**src/rtl/clock_route_enable_sequencer.sv**
```systemverilog
// clock_route_enable_sequencer
// Control-domain sequencer for the async enable handshake of the clock-route
// sync stage. It raises async_enable on request, synchronises the returning
// ack, waits for the ack to settle before reporting the route active, and
// records timeouts or ack loss as a sticky error.
//
// Ports:
//   clock            - sole clock, rising edge
//   async_reset      - asynchronous active-high reset
//   route_req        - level request: 1 = route clock, 0 = release
//   error_clear      - pulse that clears the sticky error (only while ack_s=0)
//   async_enable     - enable request to the downstream sync stage
//   async_enable_ack - ack from the downstream stage (asynchronous)
//   route_active     - route established and stable
//   route_busy       - sequencer in REQ, SETTLE or DRAIN
//   route_error      - sticky error flag
//   error_code       - 0 none, 1 request timeout, 2 drain timeout, 3 ack lost
module clock_route_enable_sequencer #(
    parameter int unsigned SYNC_STAGES    = 2,
    parameter int unsigned TIMEOUT_CYCLES = 200,
    parameter int unsigned SETTLE_CYCLES  = 4,
    parameter int unsigned CNT_W          = 8
) (
    input  logic       clock,
    input  logic       async_reset,
    input  logic       route_req,
    input  logic       error_clear,
    output logic       async_enable,
    input  logic       async_enable_ack,
    output logic       route_active,
    output logic       route_busy,
    output logic       route_error,
    output logic [1:0] error_code
);

    typedef enum logic [2:0] {
        S_IDLE   = 3'd0,
        S_REQ    = 3'd1,
        S_SETTLE = 3'd2,
        S_ACTIVE = 3'd3,
        S_DRAIN  = 3'd4,
        S_ERROR  = 3'd5
    } state_t;

    localparam logic [CNT_W-1:0] CNT_MAX      = '1;
    localparam logic [CNT_W-1:0] TIMEOUT_LAST = CNT_W'(TIMEOUT_CYCLES - 1);
    localparam logic [CNT_W-1:0] SETTLE_LAST  = CNT_W'(SETTLE_CYCLES - 1);

    localparam logic [1:0] ERR_NONE      = 2'd0;
    localparam logic [1:0] ERR_REQ_TMO   = 2'd1;
    localparam logic [1:0] ERR_DRAIN_TMO = 2'd2;
    localparam logic [1:0] ERR_ACK_LOST  = 2'd3;

    state_t                 state_q, state_d;
    logic [CNT_W-1:0]       cnt_q, cnt_d;
    logic [SYNC_STAGES-1:0] sync_q, sync_d;
    logic                   ack_s;
    logic [1:0]             err_cause;

    logic       async_enable_q, async_enable_d;
    logic       route_active_q, route_active_d;
    logic       route_busy_q, route_busy_d;
    logic       route_error_q, route_error_d;
    logic [1:0] error_code_q, error_code_d;

    // Ack synchroniser: raw ack enters bit 0, ack_s is the last stage.
    always_comb begin
        sync_d = {sync_q[SYNC_STAGES-2:0], async_enable_ack};
    end

    assign ack_s = sync_q[SYNC_STAGES-1];

    // State, counter, synchroniser and output registers.
    always_ff @(posedge clock or posedge async_reset) begin
        if (async_reset) begin
            state_q        <= S_IDLE;
            cnt_q          <= '0;
            sync_q         <= '0;
            async_enable_q <= 1'b0;
            route_active_q <= 1'b0;
            route_busy_q   <= 1'b0;
            route_error_q  <= 1'b0;
            error_code_q   <= ERR_NONE;
        end else begin
            state_q        <= state_d;
            cnt_q          <= cnt_d;
            sync_q         <= sync_d;
            async_enable_q <= async_enable_d;
            route_active_q <= route_active_d;
            route_busy_q   <= route_busy_d;
            route_error_q  <= route_error_d;
            error_code_q   <= error_code_d;
        end
    end

    // Next state, error cause and shared counter.
    always_comb begin
        state_d   = state_q;
        err_cause = ERR_NONE;
        unique case (state_q)
            S_IDLE: begin
                if (route_req) state_d = S_REQ;
            end
            S_REQ: begin
                if (!route_req) begin
                    state_d = S_DRAIN;
                end else if (ack_s) begin
                    state_d = S_SETTLE;
                end else if (cnt_q == TIMEOUT_LAST) begin
                    state_d   = S_ERROR;
                    err_cause = ERR_REQ_TMO;
                end
            end
            S_SETTLE: begin
                if (!route_req) begin
                    state_d = S_DRAIN;
                end else if (!ack_s) begin
                    state_d   = S_ERROR;
                    err_cause = ERR_ACK_LOST;
                end else if (cnt_q == SETTLE_LAST) begin
                    state_d = S_ACTIVE;
                end
            end
            S_ACTIVE: begin
                if (!route_req) begin
                    state_d = S_DRAIN;
                end else if (!ack_s) begin
                    state_d   = S_ERROR;
                    err_cause = ERR_ACK_LOST;
                end
            end
            S_DRAIN: begin
                if (!ack_s) begin
                    state_d = S_IDLE;
                end else if (cnt_q == TIMEOUT_LAST) begin
                    state_d   = S_ERROR;
                    err_cause = ERR_DRAIN_TMO;
                end
            end
            S_ERROR: begin
                // A clear while the ack is still high is dropped, not deferred.
                if (error_clear && !ack_s) state_d = S_IDLE;
            end
            default: begin
                state_d = S_IDLE;
            end
        endcase

        if (state_d != state_q) begin
            cnt_d = '0;
        end else if (cnt_q == CNT_MAX) begin
            cnt_d = cnt_q;
        end else begin
            cnt_d = cnt_q + CNT_W'(1);
        end
    end

    // Output decode from next state so the registered outputs track state_q.
    always_comb begin
        async_enable_d = 1'b0;
        route_active_d = 1'b0;
        route_busy_d   = 1'b0;
        route_error_d  = 1'b0;
        error_code_d   = ERR_NONE;
        unique case (state_d)
            S_REQ, S_SETTLE: begin
                async_enable_d = 1'b1;
                route_busy_d   = 1'b1;
            end
            S_ACTIVE: begin
                async_enable_d = 1'b1;
                route_active_d = 1'b1;
            end
            S_DRAIN: begin
                route_busy_d = 1'b1;
            end
            S_ERROR: begin
                route_error_d = 1'b1;
                // Code is captured on entry and held while in ERROR.
                error_code_d  = (state_q == S_ERROR) ? error_code_q : err_cause;
            end
            default: begin
                async_enable_d = 1'b0;
            end
        endcase
    end

    assign async_enable = async_enable_q;
    assign route_active = route_active_q;
    assign route_busy   = route_busy_q;
    assign route_error  = route_error_q;
    assign error_code   = error_code_q;

endmodule

```
**config.mk**
```make
export PLATFORM = ihp-sg13g2
export DESIGN_NAME = clock_route_enable_sequencer
export DESIGN_NICKNAME = d
export VERILOG_FILES = /design/src/rtl/clock_route_enable_sequencer.sv
export SDC_FILE = /design/constraint.sdc
export NUM_CORES = 1
export LEC_CHECK = 0
export BUFFER_PORTS_ARGS = -buffer_cell sg13g2_buf_4
export CAP_MARGIN = 20
export CORE_AREA = 18 18 81 84
export CTS_BUF_LIST = sg13g2_buf_2 sg13g2_buf_4 sg13g2_buf_8
export DETAILED_ROUTE_END_ITERATION = 10
export DIE_AREA = 0 0 99 102
export PLACE_DENSITY = 0.68
export SETUP_SLACK_MARGIN = 0.1
export SLEW_MARGIN = 20
export SYNTH_ARGS = -nofsm -noshare
export SYNTH_HDL_FRONTEND = slang
export SYNTH_SLANG_ARGS = --single-unit
```
**constraint.sdc**
```tcl
create_clock -name clock -period 2.4 [get_ports clock]
set_input_delay 0.48 -clock clock [delete_from_list [all_inputs] [get_ports clock]]
set_output_delay 0.48 -clock clock [all_outputs]
set_load 0.02 [all_outputs]
```
Yosys cells after proc, flatten, opt, wreduce, memory -nomap -nowiden. Cells that the tools add are included.

Register bits: 19. Bits in latches: 0. Bits in writable memories: 0. ROM bits: 0. Output and inout port bits: 6. Memories kept: 0.

Add/subtract/negate cells: 1. $mul: 0. Divide/modulo/power cells: 0. Order comparisons: 0. Eq/ne operators: 16. Shift-type cells: 0. Multiplexer cells: 28. Bitwise gates (word level): 0. Reduce and logical (&&, ||, !) cells: 6.

Operator list (count): two-way mux 3 bit (11); one-hot mux 3 bit (6 select lines) (1); equality test 8 bit (second input constant) (2); two-way mux 8 bit (2); equality test 3 x 2 -> 1 bit (second input constant) (4); equality test 3 bit (second input constant) (4); two-way mux 2 bit (6); adder 8 x 1 -> 8 bit (second input constant) (1); equality test 8 x 2 -> 1 bit (second input constant) (1); two-way mux 1 bit (7); equality test 3 x 1 -> 1 bit (second input constant) (2); one-hot mux 2 bit (3 select lines) (1); OR reduction 3 bit (2); inequality test 2 bit (second input constant) (2); zero test 3 bit (1); inequality test 3 bit (1); OR reduction 2 bit (1); logical AND 1 bit (1); zero test 1 bit (1).

Logic depth before layout (Yosys ltp). Gate-level depths: netlist (run 1).

Depth after elaboration: 8. Gate-level depth with buffers: 6. Gate-level depth less buffers: 5.

Worst setup path after synthesis (run 1). No wires, ideal clock.

Kind: input to register. From: input port route_req. To: register route_busy_q, in the netlist route_busy. Setup time: 0.131 ns. Arrival time: 1.149 ns. Data required time: 2.269 ns. Setup slack: 1.120 ns. Stages on the path: 5. Path buffers: 0. Cells stage by stage: nor2b_1 a22oi_1 o21ai_1 nor3_1 xor2_1.

Word-level cells in the longest chain between the ends: 5.

Ends and longest elaborated chain: start, declared (RTL line 26) `input logic route_req,`; two-way mux 3 bit (on tied branches); one-hot mux 3 bit (6 select lines) * (RTL line 100) `unique case (state_q)`; equality test 3 bit (tied with other cells) (RTL line 165) `unique case (state_d)`; OR reduction 3 bit (no line) *; two-way mux 1 bit * (RTL line 165); via route_busy_d (RTL line 62) `logic route_busy_q, route_busy_d;`; end signal, assigned (RTL line 90) `route_busy_q <= route_busy_d;`; end, declared (RTL line 62).

Mark *: on every way through the listed nets, which the timed path passes. The rest lies on a longest branch. A chain may end at the register's enable or synchronous reset.

Worst setup path in the final report (run 1).
From: input port route_req. To: register cnt_q[4].

Word-level cells in the longest chain between the ends: 4.

Ends and longest elaborated chain: two-way mux 3 bit (on tied branches); one-hot mux 3 bit (6 select lines) * (RTL line 100); inequality test 3 bit * (RTL line 149) `if (state_d != state_q) begin`; inequality test 2 bit (no line) / two-way mux 8 bit (equally long branches); end signal, assigned (RTL line 86) `cnt_q <= cnt_d;`; end, declared (RTL line 55) `logic [CNT_W-1:0] cnt_q, cnt_d;`.

Mark *: on every way between the ends. The rest lies on a longest branch, timed or not.

==> implementation parameters, run 1 <==
Parameter                              Value

Timing
  Setup-failing EPs final    0
  Fin crit share    55.7%
  Slew margin rel.    84.9%
  Final critical-path setup slack    1.06 ns
  Number of max-slew violations in the final report    0
  Least-Margin Pin Slew    0.380 ns
  Final worst clock skew    0.00604 ns
  Setup repair after global routing missed its margin    false
  Fin. Hold Viols    0
  Final-layout setup total negative slack    0 ns
  Time the final worst path needs with I/O delays and setup    1.34 ns
  Number of max-fanout violations in the final report    0
  Highest clock rate    748 MHz

Global route
  Largest net degree at the start of global routing    9
  Initial antenna violation count    0
  Global-route usage over all layers    4.28%
  Congestion Overflow GR    0
  Via count of the first global-routing pass    824
  Global-route wire length before repair    4.72 mm

Logic synthesis
  Mapped cell area    1860 µm²
  Number of distinct library cell variants in the gate-level netlist after synthesis    27
  Gate count of the mapped netlist    112
  Sequential fraction of the synthesis area    50.1%
  Synthesis Warnings    1
  Mean cell area of the mapped netlist    16.6 µm²
  Count of state elements after synthesis    19
  Post-synth net total    117

Clock network
  Number of sinks on the clock net    19
  Clock insertion delay at the later pin of the skew report    0.19 ns
  Master cell of the clock root buffer    sg13g2_buf_2
  Inserted Clock Buffers    5
  Max H-tree Level    2
  Clock Path Buffers    2
  CTS tree    done
  Number of resized instances in the post-cts repair step    0
  Total setup buffers inserted after CTS    0
  Clock transition at the registers of the reported paths    0.05 ns
  Hold-fix buffers, CTS    0

Setup path
  Data required time at the worst endpoint    2.47 ns
  Crit-path most repeated cell    sg13g2_o21ai_1
  R2R cell count    6
  Launch instance of the worst register-to-register path    sync_q[1]
  Levels on crit path    6
  Slowest cell on the critical path    sg13g2_o21ai_1
  FF-to-FF End    cnt_q[4]
  Start point of the critical path    route_req
  Data arrival time of the critical path    1.41 ns
  Max incr delay on CP    0.34 ns
  Type of the setup path with the least slack    input pin to flip-flop
  Startpoint class of the critical path    input pin
  R2R Setup Slk    1.07 ns
  Sort of element at the end of the critical path    flip-flop
  Number of buffer and inverter instances along the worst setup path    1
  Delay-heaviest family, CP    compound AO/OA/AOI/OAI gates
  End point of the critical path    cnt_q[4]
  CP Cell Sequence    buf_4 -> nor2b_1 -> a22oi_1 -> o21ai_1 -> o21ai_1 -> and4_1
  Largest fanout of any net on the critical path    8

Floorplan
  Taps Inserted    0
  Initial cell density of the core    46.3%
  Die ar.    10100 µm²
  Die width    99 µm
  DIE HEIGHT    102 µm
  Placement row count    17
  Count of pins on the block boundary    11
  Core area    4010 µm²

Placed design
  Final Wtd Congestion    0.452
  Count of port buffers added during placement    10
  Post-Place Worst Slack    0.884 ns
  Placed Cells    124
  Detailed Place HPWL    2.03 mm

Route
  Detail-routed net length per standard cell    20.6 µm
  Per-cell via count in the routed design    6.14
  Wire length reported by the detailed router    2.67 mm
  Wire length on Metal2    1.46 mm
  Detail Route Metal3 WL    1.19 mm
  Detail Route Metal4 WL    15 µm
  Total via count after detailed routing    798
  Antenna viol nets, final    0
  Count of TritonRoute iterations in the first routing pass    4
  Highest metal layer used by the detailed router    Metal4
  Number of DRC violations after detailed-routing iteration 0    111
  Number of remaining DRC errors    0

Final layout
  Commonest cells after routing, fill and taps aside    sg13g2_dfrbpq_1 (19), sg13g2_nor2_1 (10), sg13g2_buf_4 (10), sg13g2_nand2_1 (9), sg13g2_nor2b_1 (8)
  Area Overhead vs Synth    10.4%
  Share of cells above drive strength 1    17.7%
  Number of fill cells    245
  Most common library cell in the layout ignoring fill and taps    sg13g2_dfrbpq_1
  Diode insertion count for antenna repair    0
  Finished Layout Cells    130
  Net count reported at finish    136

Worst hold path
  Worst min-delay path class    flip-flop to flip-flop
  Launch point of the worst hold path    sync_q[0]

Flow run
  Max-Cap Viols    0

Power
  Overall Power    893 µW
  Leak pwr    129 nW
  IR drop worst, VDD    2.35 mV
  Power density cells    435 nW/µm²

Outcome
  Outcome    finished, final reports clean
## cell type report
cell class                 instances  area (µm²)  area share, %
clock inverter                     1        5.44          0.265
timing repair buffer              13         167           8.13
inverter                           5        27.2           1.33
multi-input combinational         87         876           42.7
sequential                        19         931           45.4
clock buffer                       5        45.4           2.21
## cells by family (layout without fill, tap and decap cells)
logic type | after synthesis | count (layout) | share of synthesized area (%)
XOR/XNOR | 1 | 1 | 0.781
AO/OA/AOI/OAI | 19 | 19 | 10.5
AND/OR/NAND/NOR | 66 | 66 | 34.9
flip-flops | 19 | 19 | 50.1
multiplexers | 1 | 1 | 0.977
buffers and inverters | 6 | 24 | 2.73
## cells in the mapped netlist (all sizes together)
| master | instances | area, µm² |
|---|---|---|
| nor3 | 6 | 68.9 |
| inv | 5 | 27.2 |
| and3 | 6 | 76.2 |
| a22oi | 2 | 21.7 |
| nor2b | 9 | 85.3 |
| nand3b | 2 | 25.4 |
| and4 | 4 | 59.9 |
| a221oi | 1 | 14.5 |
| buf | 1 | 23.6 |
| nand4 | 3 | 32.7 |
| xor2 | 1 | 14.5 |
| a21oi | 7 | 63.5 |
| nor2 | 10 | 72.6 |
| o21ai | 5 | 45.4 |
| and2 | 5 | 49.0 |
| nand3 | 3 | 27.2 |
| nand2 | 9 | 65.3 |
| or2 | 5 | 49.0 |
| mux2 | 1 | 18.1 |
| a21o | 4 | 50.8 |
| nand2b | 4 | 36.3 |
| dfrbpq | 19 | 931 |
## per-layer routing
| metal | up-vias | global-route usage (%) |
|---|---|---|
| Metal1 | 440 | - |
| Metal2 | 352 | 11.2 |
| Metal3 | 6 | 6.35 |
| Metal4 | 0 | 0 |
| Metal5 | - | 0 |
## how the worst min path moves through the flow
stage | end | cells after the start
after floorplan | sync_q[1] | 0
after global placement | sync_q[1] | 0
after detailed placement | sync_q[1] | 0
after CTS | sync_q[1] | 0
after global routing | sync_q[1] | 0
final | sync_q[1] | 0
## power by group
| part | switching (mW) | internal (mW) |
|---|---|---|
| clock network | 0.0638 | 0.0426 |
| logic | 0.120 | 0.115 |
| registers | 0.0340 | 0.518 |
## metrics by stage
step / utilization (%) / cell area, µm² / hold slack (ns)
6_report: 51.2 / 2050 / 0.199
3_3_place_gp: 49.9 / 2000 / 0.185
3_5_place_dp: 49.9 / 2000 / 0.187
5_1_grt: 51.2 / 2050 / 0.206
4_1_cts: 51.2 / 2050 / 0.201
2_1_floorplan: - / 1860 / 0.184
## flip-flops by register name (all words and copies together) (netlist names)
| signal | cells |
|---|---|
| route_error | 1 |
| error_code | 2 |
| route_active | 1 |
| cnt_q | 8 |
| sync_q | 2 |
| route_busy | 1 |
| state_q | 3 |
| async_enable | 1 |
Note: power is estimated with default switching activity, not from simulation.
==> run 2, diff against run 1 <==
- PLACE_DENSITY: 0.68 -> 0.71
- clock period: 2.4 -> 1.1 ns (I/O delays scaled with it)
==> implementation parameters, run 2 (synthesized netlist as in run 1, its figures left out) <==
Parameter                              Value

Power
  Leak pwr    108 nW
  Power density cells    877 nW/µm²
  Switching power    564 µW
  Overall Power    2.23 mW
  Comb pwr share    36.1%
  IR drop worst, VDD    4.95 mV
  Cell Int Power    1.66 mW
  Switching share of total power    25.3%
  Share of total power in the clock network    10.7%
  Sequential fraction of design power    53.2%

Final layout
  Top flop regs    cnt_q: 8 flops, state_q: 3 flops
  Combined area of the multi-input logic cells    905 µm²
  Area Overhead vs Synth    36.8%
  Flip-flop count of the largest register after layout    8
  Most common library cell in the layout ignoring fill and taps    sg13g2_buf_1
  Share of cells above drive strength 1    29.7%
  Register with the highest flop count    cnt_q
  Net count reported at finish    181
  Commonest cells after routing, fill and taps aside    sg13g2_buf_1 (34), sg13g2_buf_2 (12), sg13g2_dfrbpq_1 (11), sg13g2_buf_4 (11), sg13g2_nand2_1 (9)
  Finished Layout Cells    175
  Number of fill cells    216
  Diode insertion count for antenna repair    0
  Flip-flop and latch area    945 µm²

Setup path
  Type of the setup path with the least slack    flip-flop to flip-flop
  R2R Setup Slk    0.02 ns
  Startpoint class of the critical path    flip-flop
  R2R cell count    8
  Sort of element at the end of the critical path    flip-flop
  Start point of the critical path    cnt_q[1]
  FF-to-FF End    route_active
  Largest fanout of any net on the critical path    5
  End point of the critical path    route_active
  Launch instance of the worst register-to-register path    cnt_q[1]
  Data arrival time of the critical path    1.15 ns
  Data required time at the worst endpoint    1.17 ns

Timing
  Final critical-path setup slack    0.0176 ns
  Slew margin rel.    91.4%
  Setup repair after global routing missed its margin    true
  Highest clock rate    924 MHz
  Setup-failing EPs final    0
  Least-Margin Pin Slew    0.216 ns
  WHS    0.115 ns
  Final worst clock skew    0.00410 ns
  Fin crit share    98.4%
  Final-layout setup total negative slack    0 ns
  Time the final worst path needs with I/O delays and setup    1.08 ns
  Number of max-slew violations in the final report    0
  Number of max-fanout violations in the final report    0
  Fin. Hold Viols    0

Global route
  Global-route usage over all layers    5.17%
  Initial antenna violation count    0
  Congestion Overflow GR    0
  Largest net degree at the start of global routing    9
  Via count of the first global-routing pass    960
  Global-route wire length before repair    5.69 mm

Clock network
  Clock insertion delay at the later pin of the skew report    0.19 ns
  CTS tree    done
  Hold-fix buffers, CTS    0
  Number of sinks on the clock net    19
  Master cell of the clock root buffer    sg13g2_buf_2
  Inserted Clock Buffers    5
  Clock transition at the registers of the reported paths    0.06 ns
  Max H-tree Level    2
  Clock Path Buffers    2

Placed design
  Post-Place Worst Slack    -0.0544 ns
  Placed Cells    155
  Detailed Place HPWL    2.53 mm
  Count of port buffers added during placement    10
  Final Wtd Congestion    0.436

Floorplan
  DIE HEIGHT    102 µm
  Core area    4010 µm²
  Count of pins on the block boundary    11
  Die width    99 µm
  Placement row count    17
  Die ar.    10100 µm²
  Taps Inserted    0
  Initial cell density of the core    46.3%

Flow run
  Max-Cap Viols    0

Route
  Detail-routed net length per standard cell    19.9 µm
  Count of TritonRoute iterations in the first routing pass    4
  Per-cell via count in the routed design    5.71
  Number of DRC violations after detailed-routing iteration 0    81
  Total via count after detailed routing    1000
  Wire length reported by the detailed router    3.49 mm
  Number of remaining DRC errors    0
  Antenna viol nets, final    0

Worst hold path
  Worst min-delay path class    input pin to flip-flop

Outcome
  Outcome    finished, final reports clean
==> run 2: cell count changes in the layout (fill, tap and decap cells not counted), sizes merged <==
cell  previous run  this run
buf             18        63
==> run 2: per-layer routing <==
| layer | wire, µm | share of wire (%) | track usage (%) | vias up |
|---|---|---|---|---|
| Metal2 | 2010 | 57 | 14.7 | 424 |
| Metal1 | - | - | - | 529 |
| Metal5 | 0 | 0 | 0 | - |
| Metal3 | 1290 | 37 | 6.84 | 47 |
| Metal4 | 194 | 5.6 | 0 | 0 |
==> run 2: critical path, cell delays in order, from the launching register on <==
cell	delay, ns
sg13g2_dfrbpq_1	0.20
sg13g2_and2_2	0.12
sg13g2_buf_8	0.08
sg13g2_nand4_1	0.13
sg13g2_nor3_2	0.13
sg13g2_buf_1	0.10
sg13g2_nor3_2	0.07
sg13g2_buf_1	0.08
sg13g2_nor2_2	0.05
==> run 2: power by group through the flow <==
| stage | registers [mW] | logic [mW] | clock network [mW] |
|---|---|---|---|
| 6_report | 1.19 | 0.805 | 0.238 |
| 5_1_grt | 1.19 | 0.879 | 0.277 |
| 4_1_cts | 1.18 | 0.793 | 0.248 |
| 3_5_place_dp | 1.19 | 0.717 | 0 |
| 3_3_place_gp | 1.19 | 0.697 | 0 |
| 2_1_floorplan | 1.23 | 0.343 | 0 |
==> run 2: timing repair <==
| action | in CTS | in global routing |
|---|---|---|
| hold endpoints to repair | 0 | 0 |
| setup endpoints to repair | 13 | 15 |
| pin swaps | 6 | 6 |
| cloned | 0 | 0 |
| gates resized for setup | 17 | 6 |
| setup buffers | 11 | 3 |
==> run 2: final cells by class <==
class,instances,area share [%]
Clock buffer,5,1.78
Clock inverter,1,0.214
Inverter,5,1.14
Multi-Input combinational cell,87,35.6
Sequential cell,19,37.2
Timing Repair Buffer,58,24.1
==> run 2: worst min-delay path by stage <==
stage,start,end,slack [ns],cells after the start
after floorplan,sync_q[0],sync_q[1],0.18,0
after global placement,sync_q[0],sync_q[1],0.18,0
after detailed placement,sync_q[0],sync_q[1],0.19,0
after CTS,async_enable_ack,sync_q[0],0.10,1
after global routing,async_enable_ack,sync_q[0],0.08,1
final,async_enable_ack,sync_q[0],0.11,1
==> run 2: per-stage QoR <==
stage	area, µm²	util [%]
after global placement	2280	56.9
after floorplan	1870	-
after CTS	2500	62.4
after global routing	2540	63.4
final	2540	63.4
after detailed placement	2280	56.9
